## src/rtl/bus16_pkg.sv

```systemverilog
// Shared definitions for the 16-bit command-bus register bank: word
// offsets, STATUS/CMD bit positions, the illegal-read filler word and
// the access decoder used by the top level.
package bus16_pkg;

  // Word offsets relative to BASE_ADDR (in 16-bit words)
  localparam int W_ID        = 0;
  localparam int W_STATUS    = 1;
  localparam int W_CMD       = 2;
  localparam int W_CTRL_BASE = 3;

  // STATUS word bit positions
  localparam int ST_RD_ERR  = 0;
  localparam int ST_WR_ERR  = 1;
  localparam int ST_LOCK    = 2;
  localparam int ST_CNT_LSB = 8;

  // CMD word bit positions
  localparam int CMD_CLR_ERR = 0;
  localparam int CMD_CLR_CNT = 1;
  localparam int CMD_LOCK    = 15;

  // Returned for any read that does not hit a mapped word
  localparam logic [15:0] ILLEGAL_RD_DATA = 16'hDEAD;

  // Which part of the map an access targets
  typedef enum logic [2:0] {
    ACC_ID,
    ACC_STATUS,
    ACC_CMD,
    ACC_CTRL,
    ACC_EXT,
    ACC_ILLEGAL
  } acc_kind_e;

  // Classify a word index; EXT sits directly after the last CTRL word
  function automatic acc_kind_e decode_word(input logic        below_base,
                                            input logic [14:0] word_idx,
                                            input int          num_regs);
    if (below_base)
      return ACC_ILLEGAL;
    if (word_idx == 15'(W_ID))
      return ACC_ID;
    if (word_idx == 15'(W_STATUS))
      return ACC_STATUS;
    if (word_idx == 15'(W_CMD))
      return ACC_CMD;
    if ((word_idx >= 15'(W_CTRL_BASE)) && (word_idx < 15'(W_CTRL_BASE + num_regs)))
      return ACC_CTRL;
    if (word_idx == 15'(W_CTRL_BASE + num_regs))
      return ACC_EXT;
    return ACC_ILLEGAL;
  endfunction

endpackage

```

## src/rtl/bus16_rd_pipe.sv

```systemverilog
// Fixed-latency read return path: a LATENCY-deep valid/data shift
// register. No backpressure; a synchronous reset flushes every stage so
// in-flight reads never produce a valid pulse.
module bus16_rd_pipe #(
  parameter int LATENCY = 2,
  parameter int DATA_W  = 16
) (
  input  logic              i_Bus_Clk,
  input  logic              i_Bus_Rst,
  input  logic              push_valid,
  input  logic [DATA_W-1:0] push_data,
  output logic              pop_valid,
  output logic [DATA_W-1:0] pop_data
);

  logic [LATENCY-1:0] stage_valid;
  logic [DATA_W-1:0]  stage_data [LATENCY];

  // Shift the read token and its data one stage per clock
  always_ff @(posedge i_Bus_Clk) begin
    if (i_Bus_Rst) begin
      stage_valid <= '0;
      for (int i = 0; i < LATENCY; i++)
        stage_data[i] <= '0;
    end else begin
      stage_valid[0] <= push_valid;
      stage_data[0]  <= push_data;
      for (int i = 1; i < LATENCY; i++) begin
        stage_valid[i] <= stage_valid[i-1];
        stage_data[i]  <= stage_data[i-1];
      end
    end
  end

  assign pop_valid = stage_valid[LATENCY-1];
  assign pop_data  = stage_data[LATENCY-1];

endmodule

```

## src/rtl/bus16_reg_bank.sv

```systemverilog
// Register-bank slave on the 16-bit byte-addressed command bus.
// Map (word index from BASE_ADDR): ID, STATUS, CMD, NUM_REGS CTRL words,
// EXT status. Reads return through bus16_rd_pipe after RD_LATENCY cycles.
// Optional write lock is built only when BUS16_REG_BANK_WRLOCK_EN is defined.
module bus16_reg_bank
  import bus16_pkg::*;
#(
  parameter int          NUM_REGS   = 8,
  parameter logic [15:0] BASE_ADDR  = 16'h0000,
  parameter int          RD_LATENCY = 2,
  parameter logic [15:0] ID_VALUE   = 16'hB016
) (
  input  logic                     i_Bus_Clk,
  input  logic                     i_Bus_Rst,
  input  logic                     i_Bus_CS,
  input  logic                     i_Bus_Wr_Rd_n,
  input  logic [15:0]              i_Bus_Addr8,
  input  logic [15:0]              i_Bus_Wr_Data,
  output logic [15:0]              o_Bus_Rd_Data,
  output logic                     o_Bus_Rd_DV,
  output logic [16*NUM_REGS-1:0]   o_Regs,
  input  logic [15:0]              i_Status,
  output logic                     o_Err_Irq
);

  logic                   addr_below;
  logic [14:0]            word_idx;
  acc_kind_e              acc_kind;

  logic                   wr_req;
  logic                   rd_req;
  logic                   wr_cmd;
  logic                   wr_ctrl;
  logic                   wr_legal;
  logic                   wr_illegal;
  logic                   rd_illegal;

  logic [7:0]             wr_cnt;
  logic [7:0]             wr_cnt_nxt;
  logic [1:0]             err_flags;
  logic [1:0]             err_flags_nxt;
  logic                   lock;

  logic [15:0]            status_word;
  logic [15:0]            ctrl_rd;
  logic [15:0]            rd_mux;
  logic [16*NUM_REGS-1:0] ctrl_regs;

  // Address compare uses the full byte address; bit 0 drops out of the
  // word index, so odd addresses alias onto their even word
  assign addr_below = (i_Bus_Addr8 < BASE_ADDR);
  assign word_idx   = i_Bus_Addr8[15:1] - BASE_ADDR[15:1];
  assign acc_kind   = decode_word(addr_below, word_idx, NUM_REGS);

  assign wr_req = i_Bus_CS & i_Bus_Wr_Rd_n;
  assign rd_req = i_Bus_CS & ~i_Bus_Wr_Rd_n;

  // Classify this cycle's access: CMD writes always land, CTRL writes
  // land unless locked, everything else is an error
  always_comb begin
    wr_cmd     = wr_req & (acc_kind == ACC_CMD);
    wr_ctrl    = wr_req & (acc_kind == ACC_CTRL) & ~lock;
    wr_legal   = wr_cmd | wr_ctrl;
    wr_illegal = wr_req & ~wr_legal;
    rd_illegal = rd_req & (acc_kind == ACC_ILLEGAL);
  end

`ifdef BUS16_REG_BANK_WRLOCK_EN
  logic lock_q;

  // Lock follows CMD bit15 on every CMD write
  always_ff @(posedge i_Bus_Clk) begin
    if (i_Bus_Rst)
      lock_q <= 1'b0;
    else if (wr_cmd)
      lock_q <= i_Bus_Wr_Data[CMD_LOCK];
  end

  assign lock = lock_q;
`else
  assign lock = 1'b0;
`endif

  // Next counter/flag values; a CMD counter-clear beats its own increment
  always_comb begin
    wr_cnt_nxt    = wr_cnt;
    err_flags_nxt = err_flags;
    if (wr_legal)
      wr_cnt_nxt = wr_cnt + 8'd1;
    if (wr_cmd && i_Bus_Wr_Data[CMD_CLR_CNT])
      wr_cnt_nxt = '0;
    if (wr_cmd && i_Bus_Wr_Data[CMD_CLR_ERR])
      err_flags_nxt = '0;
    if (rd_illegal)
      err_flags_nxt[ST_RD_ERR] = 1'b1;
    if (wr_illegal)
      err_flags_nxt[ST_WR_ERR] = 1'b1;
  end

  // Counter, sticky flags and the registered interrupt
  always_ff @(posedge i_Bus_Clk) begin
    if (i_Bus_Rst) begin
      wr_cnt    <= '0;
      err_flags <= '0;
      o_Err_Irq <= 1'b0;
    end else begin
      wr_cnt    <= wr_cnt_nxt;
      err_flags <= err_flags_nxt;
      o_Err_Irq <= |err_flags_nxt;
    end
  end

  // CTRL register file, updated on the edge that samples CS
  always_ff @(posedge i_Bus_Clk) begin
    if (i_Bus_Rst) begin
      ctrl_regs <= '0;
    end else if (wr_ctrl) begin
      for (int k = 0; k < NUM_REGS; k++) begin
        if (word_idx == 15'(W_CTRL_BASE + k))
          ctrl_regs[16*k +: 16] <= i_Bus_Wr_Data;
      end
    end
  end

  assign o_Regs = ctrl_regs;

  // Assemble STATUS from the live counter, lock and flags
  always_comb begin
    status_word                     = '0;
    status_word[ST_CNT_LSB +: 8]    = wr_cnt;
    status_word[ST_LOCK]            = lock;
    status_word[ST_WR_ERR]          = err_flags[ST_WR_ERR];
    status_word[ST_RD_ERR]          = err_flags[ST_RD_ERR];
  end

  // Pick the addressed CTRL word for a read
  always_comb begin
    ctrl_rd = '0;
    for (int k = 0; k < NUM_REGS; k++) begin
      if (word_idx == 15'(W_CTRL_BASE + k))
        ctrl_rd = ctrl_regs[16*k +: 16];
    end
  end

  // Read data mux, evaluated in the CS cycle
  always_comb begin
    rd_mux = ILLEGAL_RD_DATA;
    case (acc_kind)
      ACC_ID:     rd_mux = ID_VALUE;
      ACC_STATUS: rd_mux = status_word;
      ACC_CMD:    rd_mux = '0;
      ACC_CTRL:   rd_mux = ctrl_rd;
      ACC_EXT:    rd_mux = i_Status;
      default:    rd_mux = ILLEGAL_RD_DATA;
    endcase
  end

  bus16_rd_pipe #(
    .LATENCY (RD_LATENCY),
    .DATA_W  (16)
  ) u_rd_pipe (
    .i_Bus_Clk  (i_Bus_Clk),
    .i_Bus_Rst  (i_Bus_Rst),
    .push_valid (rd_req),
    .push_data  (rd_mux),
    .pop_valid  (o_Bus_Rd_DV),
    .pop_data   (o_Bus_Rd_Data)
  );

endmodule
```

## config.mk

```make
export PLATFORM = ihp-sg13g2
export DESIGN_NAME = bus16_reg_bank
export DESIGN_NICKNAME = d
export VERILOG_FILES = /design/src/rtl/bus16_pkg.sv /design/src/rtl/bus16_rd_pipe.sv /design/src/rtl/bus16_reg_bank.sv
export SDC_FILE = /design/constraint.sdc
export NUM_CORES = 1
export LEC_CHECK = 0
export ABC_CLOCK_PERIOD_IN_PS = 1500
export BUFFER_PORTS_ARGS = -buffer_cell sg13g2_buf_2
export CAP_MARGIN = 20
export CELL_PAD_IN_SITES_DETAIL_PLACEMENT = 0
export CELL_PAD_IN_SITES_GLOBAL_PLACEMENT = 1
export CORE_ASPECT_RATIO = 0.9
export CORE_MARGIN = 20
export CORE_UTILIZATION = 40
export DETAILED_ROUTE_END_ITERATION = 7
export PLACE_DENSITY = 0.76
export REMOVE_ABC_BUFFERS = 1
export SYNTH_ARGS = -nofsm -noshare
export SYNTH_HDL_FRONTEND = slang
export SYNTH_HIERARCHICAL = 1
export SYNTH_SLANG_ARGS = --single-unit
```

## constraint.sdc

```tcl
create_clock -name i_Bus_Clk -period 1.5 [get_ports i_Bus_Clk]
set_input_delay 0.3 -clock i_Bus_Clk [delete_from_list [all_inputs] [get_ports i_Bus_Clk]]
set_output_delay 0.3 -clock i_Bus_Clk [all_outputs]
set_load 0.01 [all_outputs]
```

---- Word level (Yosys, flattened, before mapping) ----
Memory sizes are Yosys's and may differ from the RTL's.
Cells that the tools add are included.
cells by class
  bitwise gates (word level) .............. 11
  order comparisons ....................... 2
  mux-type cells .......................... 42
  equal/unequal tests ..................... 16
  $add $sub $neg .......................... 1
  reductions and logical operators ........ 15
operator list
  kind                                                                number
  two-way mux 16 bit                                                  10
  case mux 16 bit (5 select lines)                                    1
  == test 15 x 3 -> 1 bit, second input constant                      4
  == test 15 x 4 -> 1 bit, second input constant                      4
  == test 15 x 2 -> 1 bit, second input constant                      2
  two-way mux 3 bit                                                   10
  two-way mux 1 bit                                                   20
  AND reduction 2 bit                                                 8
  == test 15 x 1 -> 1 bit, second input constant                      1
  greater-or-equal comparator 15 x 2 -> 1 bit, second input constant  1
  logical NOT 15 bit                                                  1
  < comparator 15 x 4 -> 1 bit, second input constant                 1
  adder 8 x 1 -> 8 bit, second input constant                         1
  bitwise AND 1 bit                                                   6
  == test 3 x 2 -> 1 bit, second input constant                       2
  == test 3 bit, second input constant                                2
  OR reduction 2 bit                                                  2
  == test 3 x 1 -> 1 bit, second input constant                       1
  logical AND 1 bit                                                   3
  logical NOT 3 bit                                                   1
  bitwise OR 1 bit                                                    3
  two-way mux 2 bit                                                   1
  inverter 1 bit                                                      2
word-level totals
  flip-flop bits (word level) ............. 141
  output and inout port bits .............. 146
  memories ................................ 1
  input port bits ......................... 52
  memory bits (writable) .................. 32
memory list
  memory                depth  width  read ports  clocked after Yosys merged registers in  wr ports  line                 RTL
  u_rd_pipe.stage_data  2      16     2           0                                        2         bus16_rd_pipe.sv:17  logic [DATA_W-1:0] stage_data [LATENCY];

---- Longest topological paths before layout ----
Gate-level depths: netlist of run 1.
  word-level depth ........................ 24
  mapped depth ............................ 10
  gate-level depth less buffers ........... 6

---- Hierarchy ----
The synthesis of run 1 kept the hierarchy.
modules (own cells, without submodules)
  module          cells each  times used  area an instance (um^2)
  bus16_reg_bank  924         1           14250.7
  bus16_rd_pipe   89          1           2387.8

---- Worst setup path after synthesis of run 1 ----
No wires, ideal clock.
  kind .................................... input-to-reg
  from .................................... in i_Bus_Addr8[7]
  to ...................................... mem u_rd_pipe.stage_data[0][7]
  data arrival time ....................... 1.394 ns
  path buffers ............................ 4
  cell stages on the path ................. 10
  setup time .............................. 0.118 ns
  slack ................................... -0.012 ns
  cells stage by stage .................... or4_1 buf_4 or3_1 buf_4 buf_4 a21o_1 buf_2 a221oi_1 nand4_1 nor2b_2
RTL lines
  item         line                  RTL
  from (decl)  bus16_reg_bank.sv:17  input logic [15:0] i_Bus_Addr8,
  to (decl)    bus16_rd_pipe.sv:17

==> flow_metrics.env, run 1 <==
export IMPL_status="finished, violations left"
export IMPL_violations="fanout limit"
export IMPL_place_gp_congestion=0.569
export IMPL_path_clk_slew_ps=30
export IMPL_slowest_stage="or4_1"
export IMPL_crit_fanout=4
export IMPL_holdBufCountCts=0
export IMPL_rsz0062_at_grt="no"
export IMPL_drc_errors=0
export IMPL_drt_wl_total_mm=49.7
export IMPL_maxSlewViolCount=0
export IMPL_power_switching_mw=1.91
export IMPL_period_needed_ps=1370
export IMPL_mappedNetlistArea_um2=16600
export IMPL_clkPwrFrac=0.414
export IMPL_swShare=0.165
export IMPL_startpoint_type="input pin"
export IMPL_layout_common_cells="259 x nand2_1, 236 x buf_2, 173 x dfrbpq_1, 173 x tiehi, 123 x buf_1"
export IMPL_first_iter_violations=461
export IMPL_fp_dieArea_um2=59500
export IMPL_core_area_um2=40600
export IMPL_die_h_um=233
export IMPL_cts_buffers=49
export IMPL_grt_max_degree=17
export IMPL_power_density_nw_per_um2=526
export IMPL_startpoint="i_Bus_Addr8[15]"
export IMPL_worstPathRequired_ps=1750
export IMPL_mostFrequentLayoutCell="nand2_1"
export IMPL_power_mw=11.5
export IMPL_leakagePower_nw=1280
export IMPL_hp_start="i_Bus_CS"
export IMPL_cts_max_path_buffers=3
export IMPL_ir_worst_vdd_mv=14.1
export IMPL_tns_ps=0
export IMPL_dieWidth_um=255
export IMPL_post_cts_setup_buffer_count=0
export IMPL_vias=8695
export IMPL_syn_inst=1013
export IMPL_start_util=0.410
export IMPL_period_share=0.911
export IMPL_cp_arrival_ps=1620
export IMPL_firstDrtPassIters=4
export IMPL_grt_pass1_vias=8852
export IMPL_synth_seq_cells=173
export IMPL_wl_per_cell_um=32.5
export IMPL_grt_pass1_wl_mm=71.2
export IMPL_r2r_slack_ps=370
export IMPL_min_path_type="in -> reg"
export IMPL_dp_hpwl_mm=40.2
export IMPL_synth_distinct_cells=37
export IMPL_grt_ovfl_total=0
export IMPL_rows=50
export IMPL_postCtsResizedCells=0
export IMPL_clockRootBuffer="buf_8"
export IMPL_drive_gt1_frac=0.264
export IMPL_grt_antenna_before_repair=0
export IMPL_port_buffers=196
export IMPL_tightest_slew_ps=286
export IMPL_n_tap_cell=0
export IMPL_hold_violations=0
export IMPL_grt_usage=0.109
export IMPL_slowest_delay_ps=240
export IMPL_drtAntennaViolNets=0
export IMPL_clock_sinks=173
export IMPL_clock_latency_ps=380
export IMPL_fin_worst_skew_ps=6.62
export IMPL_yosysSeqAreaShare=0.509
export IMPL_critPathKind="in -> reg"
export IMPL_endpoint_kind="flip-flop"
export IMPL_max_slew_margin=0.886
export IMPL_r2r_start="wr_cnt[3]"
export IMPL_drv_fanout=1
export IMPL_area_growth_pct=31.8
export IMPL_path_cells="buf_2, or4_1, buf_1, buf_1, or2_1, nor3_1, buf_2, a221oi_1, o21ai_1, nor2b_2"
export IMPL_internal_power_mw=9.63
export IMPL_maxCapViolCount=0
export IMPL_avgSynthCellArea_um2=16.4
export IMPL_synth_ff_type="dfrbpq_1"
export IMPL_setup_viol=0
export IMPL_diodes=0
export IMPL_htree_levels=5
export IMPL_pin_count=198
export IMPL_fillers=2335
export IMPL_comb_power_share=0.042
export IMPL_cts_tree="built"
export IMPL_fmax_mhz=732
export IMPL_nets=1568
export IMPL_yosys_warnings=4
export IMPL_seq_power_share=0.544
export IMPL_via_per_inst=5.69
power by group through the flow:
stage | Sequential (mW) | Combinational, mW | Clock (mW)
4_1_cts | 6.28 | 0.471 | 4.80
3_5_place_dp | 6.33 | 0.468 | 0
6_report | 6.28 | 0.482 | 4.78
3_3_place_gp | 6.33 | 0.464 | 0
5_1_grt | 6.28 | 0.529 | 5.01
2_1_floorplan | 6.34 | 0.151 | 0
flip-flops by register name (all words and copies together), names as in the netlist:
register	cells
o_Regs	128
u_rd_pipe/stage_data	32
wr_cnt	8
err_flags	2
u_rd_pipe/stage_valid	2
o_Err_Irq	1
synth_stat cells, types with 6 or more instances:
cell,instances,area [um2]
a21o_1,9,114
a21oi_1,118,1070
a21oi_2,20,290
a221oi_1,17,247
a22oi_1,38,412
and2_1,22,200
and4_1,7,102
buf_1,53,385
buf_2,30,272
buf_4,27,392
dfrbpq_1,173,8480
inv_1,10,54.4
mux2_1,16,290
nand2_1,259,1880
nand2_2,20,218
nand2b_1,10,90.7
nand3_1,26,236
nand3b_1,9,114
nand4_1,20,218
nor2_1,27,196
nor2b_1,10,90.7
nor2b_2,32,406
nor3_1,6,54.4
o21ai_1,16,145
xor2_1,7,102
critical path, delay by kind of cell:
kind | cells | cell delay [ps]
simple gates | 4 | 710
compound gates | 2 | 170
buf+inv | 4 | 440
cell families after synthesis:
group	synth area share
simple gates	0.242
buf+inv	0.0843
other cells	0.000872
xor+xnor	0.00872
compound gates	0.137
mux	0.0174
flops	0.509
worst paths after layout:
path	to	cells after the start
setup / recovery	u_rd_pipe/stage_data[0][3]	10
hold reg to reg	u_rd_pipe/stage_valid[1]	1
hold / removal	o_Err_Irq	3
setup reg to reg	wr_cnt[7]	5
area by class of cell:
class	instances	area, um2	area share
clock buffers	49	1500	0.0686
clock inverters	13	70.8	0.00323
inverters	10	54.4	0.00248
multi-input cells	709	6750	0.308
flip-flops and latches	173	8480	0.386
tie cells	173	1260	0.0573
repair buffers	400	3820	0.174
per-stage QoR:
stage,utilization,instance area [um2],cells,setup WS [ps],hold slack (ps)
final,0.541,21900,1527,133,143
after global routing,0.541,21900,1527,13.7,136
after CTS,0.540,21900,1525,74.9,124
after detailed placement,0.501,20300,1463,-322,251
after global placement,0.501,20300,1462,-294,250
after floorplan,-,16500,1065,-1280,243
layer usage:
layer,GRT usage,wire length [um],vias to the layer above
Metal1,-,-,4400
Metal2,0.259,24500,4061
Metal3,0.184,23500,234
Metal4,0.00146,1690,0
Metal5,0,0,-
Note: power is estimated with default switching activity, not from simulation.
==> inputs of run 2 (changes only) <==
- CAP_MARGIN: 20 -> not set
- CORE_ASPECT_RATIO: 0.9 -> 0.7
- REMOVE_ABC_BUFFERS: 1 -> not set
==> run 2 against run 1 <==
  * The run still ends with fanout limit unresolved
  * Clock-buffer cell count unchanged
  * Routed wire length increased by 2.0%
  * Highest routed layer is now Metal5
  * Critical path depth increased by 1
  * Combinational power increased by 2%
  * Setup slack got worse by 41 ps
  * Fmax decreased by 2.9%
  * Sequential share of layout area decreased by 0.27 points
  * First-iteration DRC count increased by 17%
  * Clock skew increased by 1.8 ps
  * Critical endpoint is now u_rd_pipe/stage_data[0][4]
==> flow_metrics.env, run 2 (synthesis results as in run 1) <==
export IMPL_status="finished, violations left"
export IMPL_violations="fanout limit"
export IMPL_port_buffers=196
export IMPL_dp_hpwl_mm=41.6
export IMPL_firstDrtPassIters=4
export IMPL_fp_dieArea_um2=59800
export IMPL_path_cells="buf_2, or4_1, nor3_1, buf_2, buf_8, buf_2, buf_8, and2_1, a22oi_1, nand4_1, nor2b_2"
export IMPL_grt_antenna_before_repair=0
export IMPL_fillers=2321
export IMPL_area_growth_pct=32.7
export IMPL_path_clk_slew_ps=30
export IMPL_dp_cells=1474
export IMPL_largest_reg_flops=128
export IMPL_cts_buffers=49
export IMPL_dieWidth_um=284
export IMPL_critPathKind="in -> reg"
export IMPL_place_gp_congestion=0.559
export IMPL_grt_usage=0.110
export IMPL_setup_viol=0
export IMPL_mostFrequentLayoutCell="nand2_1"
export IMPL_maxSlewViolCount=0
export IMPL_cts_max_path_buffers=3
export IMPL_layout_common_cells="259 x nand2_1, 235 x buf_2, 173 x dfrbpq_1, 173 x tiehi, 129 x buf_1"
export IMPL_rows=44
export IMPL_endpoint_kind="flip-flop"
export IMPL_tightest_slew_ps=312
export IMPL_drt_wl_total_mm=50.7
export IMPL_power_density_nw_per_um2=524
export IMPL_vias=8672
export IMPL_wl_per_cell_um=32.9
export IMPL_cts_tree="built"
export IMPL_hold_violations=0
export IMPL_ir_worst_vdd_mv=13.4
export IMPL_tns_ps=0
export IMPL_metal4WireLength_mm=1.23
export IMPL_maxCapViolCount=0
export IMPL_clock_sinks=173
export IMPL_period_needed_ps=1410
export IMPL_slowest_delay_ps=250
export IMPL_grt_pass1_vias=9066
export IMPL_n_tap_cell=0
export IMPL_min_path_type="in -> reg"
export IMPL_cp_arrival_ps=1670
export IMPL_fin_hold_ws_ps=151
export IMPL_fmax_mhz=710
export IMPL_drt_metal2_wl_mm=23.5
export IMPL_clockRootBuffer="buf_8"
export IMPL_pre_cts_ws_ps=-389
export IMPL_fin_cells=1538
export IMPL_pin_count=198
export IMPL_leakagePower_nw=1270
export IMPL_core_area_um2=40500
export IMPL_drv_fanout=1
export IMPL_nets=1579
export IMPL_period_share=0.938
export IMPL_first_iter_violations=541
export IMPL_drtAntennaViolNets=0
export IMPL_max_slew_margin=0.876
export IMPL_crit_fanout=8
export IMPL_slowest_stage="or4_1"
export IMPL_htree_levels=5
export IMPL_die_h_um=211
export IMPL_grt_max_degree=17
export IMPL_fin_ws_ps=92.3
export IMPL_grt_pass1_wl_mm=72.8
export IMPL_via_per_inst=5.64
export IMPL_path_common_cell="buf_2"
export IMPL_drc_errors=0
export IMPL_worstPathRequired_ps=1760
export IMPL_holdBufCountCts=0
export IMPL_grt_ovfl_total=0
export IMPL_startpoint_type="input pin"
export IMPL_start_util=0.411
export IMPL_reg2reg_depth=5
export IMPL_drive_gt1_frac=0.265
export IMPL_power_mw=11.6
export IMPL_rsz0062_at_grt="no"
export IMPL_fin_worst_skew_ps=8.41
export IMPL_wl_metal3_mm=25.9
export IMPL_diodes=0
export IMPL_clock_latency_ps=380
export IMPL_min_path_cells=3
[run 2: area by class of cell]
class	instances	area, um2	area share
flip-flops and latches	173	8480	0.384
multi-input cells	709	6750	0.306
repair buffers	411	3980	0.180
clock buffers	49	1500	0.0681
tie cells	173	1260	0.0569
clock inverters	13	70.8	0.00320
inverters	10	54.4	0.00246
[run 2: power breakdown]
group | total (mW) | internal (mW) | switching [mW]
clock network | 4.79 | 3.19 | 1.59
registers | 6.28 | 6.27 | 0.00725
logic | 0.493 | 0.167 | 0.326
[run 2: worst paths after layout]
path                                     from                     endpoint  slack [ps]
setup / recovery               i_Bus_Addr8[7]   u_rd_pipe/stage_data[0][4]          90
hold reg to reg   u_rd_pipe/stage_data[0][15]  u_rd_pipe/stage_data[0][31]         260
setup reg to reg                  o_Regs[121]   u_rd_pipe/stage_data[0][9]         330
hold / removal                  i_Bus_Wr_Rd_n     u_rd_pipe/stage_valid[0]         150
[run 2: what timing repair did]
item | CTS | global route
setup endpoints to repair | 3 | 49
gates resized for setup | 0 | 1
setup buffers | 1 | 1
hold endpoints to repair | 0 | 0
pin swaps | 1 | 1
[run 2: per-stage QoR]
step / instance area, um2 / utilization
after floorplan: 17900 / -
after global placement: 20500 / 0.506
after detailed placement: 20500 / 0.506
after CTS: 22100 / 0.545
after global routing: 22100 / 0.546
final: 22100 / 0.546
[run 2: worst max-delay path, delay by kind of cell]
| family | cells | cell delay, ps |
|---|---|---|
| compound gates | 1 | 110 |
| buf+inv | 5 | 550 |
| simple gates | 5 | 710 |
[run 2: routing by layer]
| metal | share of wire | track usage | vias to the layer above |
|---|---|---|---|
| Metal4 | 0.024 | 0.0000721 | 4 |
| Metal1 | - | - | 4419 |
| Metal3 | 0.51 | 0.206 | 203 |
| Metal2 | 0.46 | 0.237 | 4046 |
| Metal5 | 0.00045 | 0 | - |
==> inputs of run 3 (changes only) <==
- ABC_CLOCK_PERIOD_IN_PS: 1500 -> 1700
- CORE_UTILIZATION: 40 -> 48
- PLACE_DENSITY: 0.76 -> 0.86
- clock period: 1.5 -> 1.7 ns (I/O delays scaled with it)
==> run 3 against run 2 <==
  * The run still ends with fanout limit unresolved
  * Hold slack better by 49 ps
  * Setup slack better by 52 ps
  * Critical path type unchanged
  * Register-to-register slack improved by 210 ps
  * Utilization up 8.9 points
==> flow_metrics.env, run 3 (synthesis results as in run 1) <==
export IMPL_fin_hold_ws_ps=200
export IMPL_tns_ps=0
export IMPL_fmax_mhz=643
export IMPL_rows=40
export IMPL_seq_power_share=0.545
export IMPL_status="finished, violations left"
export IMPL_cts_max_path_buffers=3
export IMPL_critPathBufInv=4
export IMPL_vias=8717
export IMPL_endpoint_kind="flip-flop"
export IMPL_drt_wl_total_mm=48.8
export IMPL_core_area_um2=33600
export IMPL_path_common_cell="buf_2"
export IMPL_final_core_util=0.635
export IMPL_maxSlewViolCount=0
export IMPL_max_slew_margin=0.871
export IMPL_drtAntennaViolNets=0
export IMPL_metal4WireLength_mm=1.97
export IMPL_grt_max_degree=17
export IMPL_setup_viol=0
export IMPL_cp_arrival_ps=1790
export IMPL_hold_violations=0
export IMPL_power_density_nw_per_um2=477
export IMPL_start_util=0.495
export IMPL_dieWidth_um=263
export IMPL_drv_fanout=1
export IMPL_first_iter_violations=569
export IMPL_maxCapViolCount=0
export IMPL_port_buffers=196
export IMPL_fillers=1768
export IMPL_period_needed_ps=1560
export IMPL_layout_common_cells="259 x nand2_1, 229 x buf_2, 173 x dfrbpq_1, 173 x tiehi, 118 x a21oi_1"
export IMPL_pin_count=198
export IMPL_highest_layer="Metal5"
export IMPL_post_cts_setup_buffer_count=0
export IMPL_n_tap_cell=0
export IMPL_power_switching_mw=1.68
export IMPL_area_growth_pct=28.1
export IMPL_place_gp_congestion=0.572
export IMPL_postCtsResizedCells=0
export IMPL_violations="fanout limit"
export IMPL_holdBufCountCts=0
export IMPL_worstPathRequired_ps=1930
export IMPL_clkPwrFrac=0.414
export IMPL_finalInstanceArea_um2=21300
export IMPL_period_share=0.915
export IMPL_grt_usage=0.123
export IMPL_startpoint_type="input pin"
export IMPL_drc_errors=0
export IMPL_clockRootBuffer="buf_8"
export IMPL_diodes=0
export IMPL_largest_reg_flops=128
export IMPL_grt_antenna_before_repair=0
export IMPL_nets=1521
export IMPL_grt_pass1_vias=8783
export IMPL_crit_family="simple AND/OR/NAND/NOR gates"
export IMPL_die_h_um=196
export IMPL_internal_power_mw=8.48
export IMPL_fp_dieArea_um2=51400
export IMPL_comb_power_share=0.041
export IMPL_dp_hpwl_mm=39.4
export IMPL_mostFrequentLayoutCell="nand2_1"
export IMPL_tightest_slew_ps=324
export IMPL_firstDrtPassIters=4
export IMPL_slowest_stage="nor3_1"
export IMPL_via_per_inst=5.89
export IMPL_fin_worst_skew_ps=23.9
export IMPL_swShare=0.166
export IMPL_cts_tree="built"
export IMPL_final_seq_area_um2=8480
export IMPL_clock_sinks=173
export IMPL_clock_latency_ps=380
export IMPL_drive_gt1_frac=0.253
export IMPL_grt_pass1_wl_mm=70.3
export IMPL_critPathKind="in -> reg"
export IMPL_cts_buffers=49
export IMPL_slowest_delay_ps=300
export IMPL_grt_ovfl_total=0
export IMPL_wl_per_cell_um=33.0
export IMPL_wl_metal3_mm=24.3
export IMPL_multiInputGateArea_um2=6750
export IMPL_dpl_cell_area_um2=19700
export IMPL_rsz0062_at_grt="no"
export IMPL_min_path_type="in -> reg"
export IMPL_power_mw=10.2
export IMPL_htree_levels=5
export IMPL_crit_fanout=8
export IMPL_drt_metal2_wl_mm=22.4
export IMPL_ir_worst_vdd_mv=17.3
export IMPL_path_clk_slew_ps=30
export IMPL_path_cells="buf_2, or4_1, nor3_1, buf_2, buf_8, and4_1, buf_2, nand2_1, a21oi_1"
export IMPL_leakagePower_nw=891
## run 3: layout make-up
| class | instances | area share |
|---|---|---|
| repair buffers | 353 | 0.151 |
| inverters | 10 | 0.00255 |
| clock inverters | 13 | 0.00332 |
| flip-flops and latches | 173 | 0.397 |
| tie cells | 173 | 0.0589 |
| multi-input cells | 709 | 0.316 |
| clock buffers | 49 | 0.0705 |
## run 3: metal layers
metal / track usage / up-vias
Metal5: 0 / -
Metal4: 0.00294 / 13
Metal1: - / 4289
Metal3: 0.225 / 317
Metal2: 0.267 / 4098
## run 3: power by group through the flow
stage	registers, mW	clock network (mW)	logic [mW]
after detailed placement	5.59	0	0.395
after global routing	5.54	4.42	0.444
after global placement	5.59	0	0.392
final	5.54	4.21	0.412
after CTS	5.54	4.20	0.397
after floorplan	5.59	0	0.261
## run 3: through the flow
stage / cells / setup slack [ps]
floorplan: 1184 / 148
global placement: 1418 / -125
detailed placement: 1418 / -169
CTS: 1480 / 217
global route: 1480 / 115
finish: 1480 / 145
## run 3: final timing paths
kind / from / to / slack [ps] / cells past startpoint
min: i_Bus_Wr_Data[1] / o_Regs[49] / 200 / 3
max: i_Bus_Addr8[7] / o_Regs[29] / 140 / 9
max reg2reg: wr_cnt[3] / wr_cnt[7] / 540 / 5
min reg2reg: u_rd_pipe/stage_data[0][15] / u_rd_pipe/stage_data[0][31] / 260 / 1
## run 3: worst register-to-register path: stages (launching register included)
cell	delay [ps]
dfrbpq_1	240
nand4_1	190
nor4_1	240
nand4_1	200
xor2_1	130
nor2_1	50
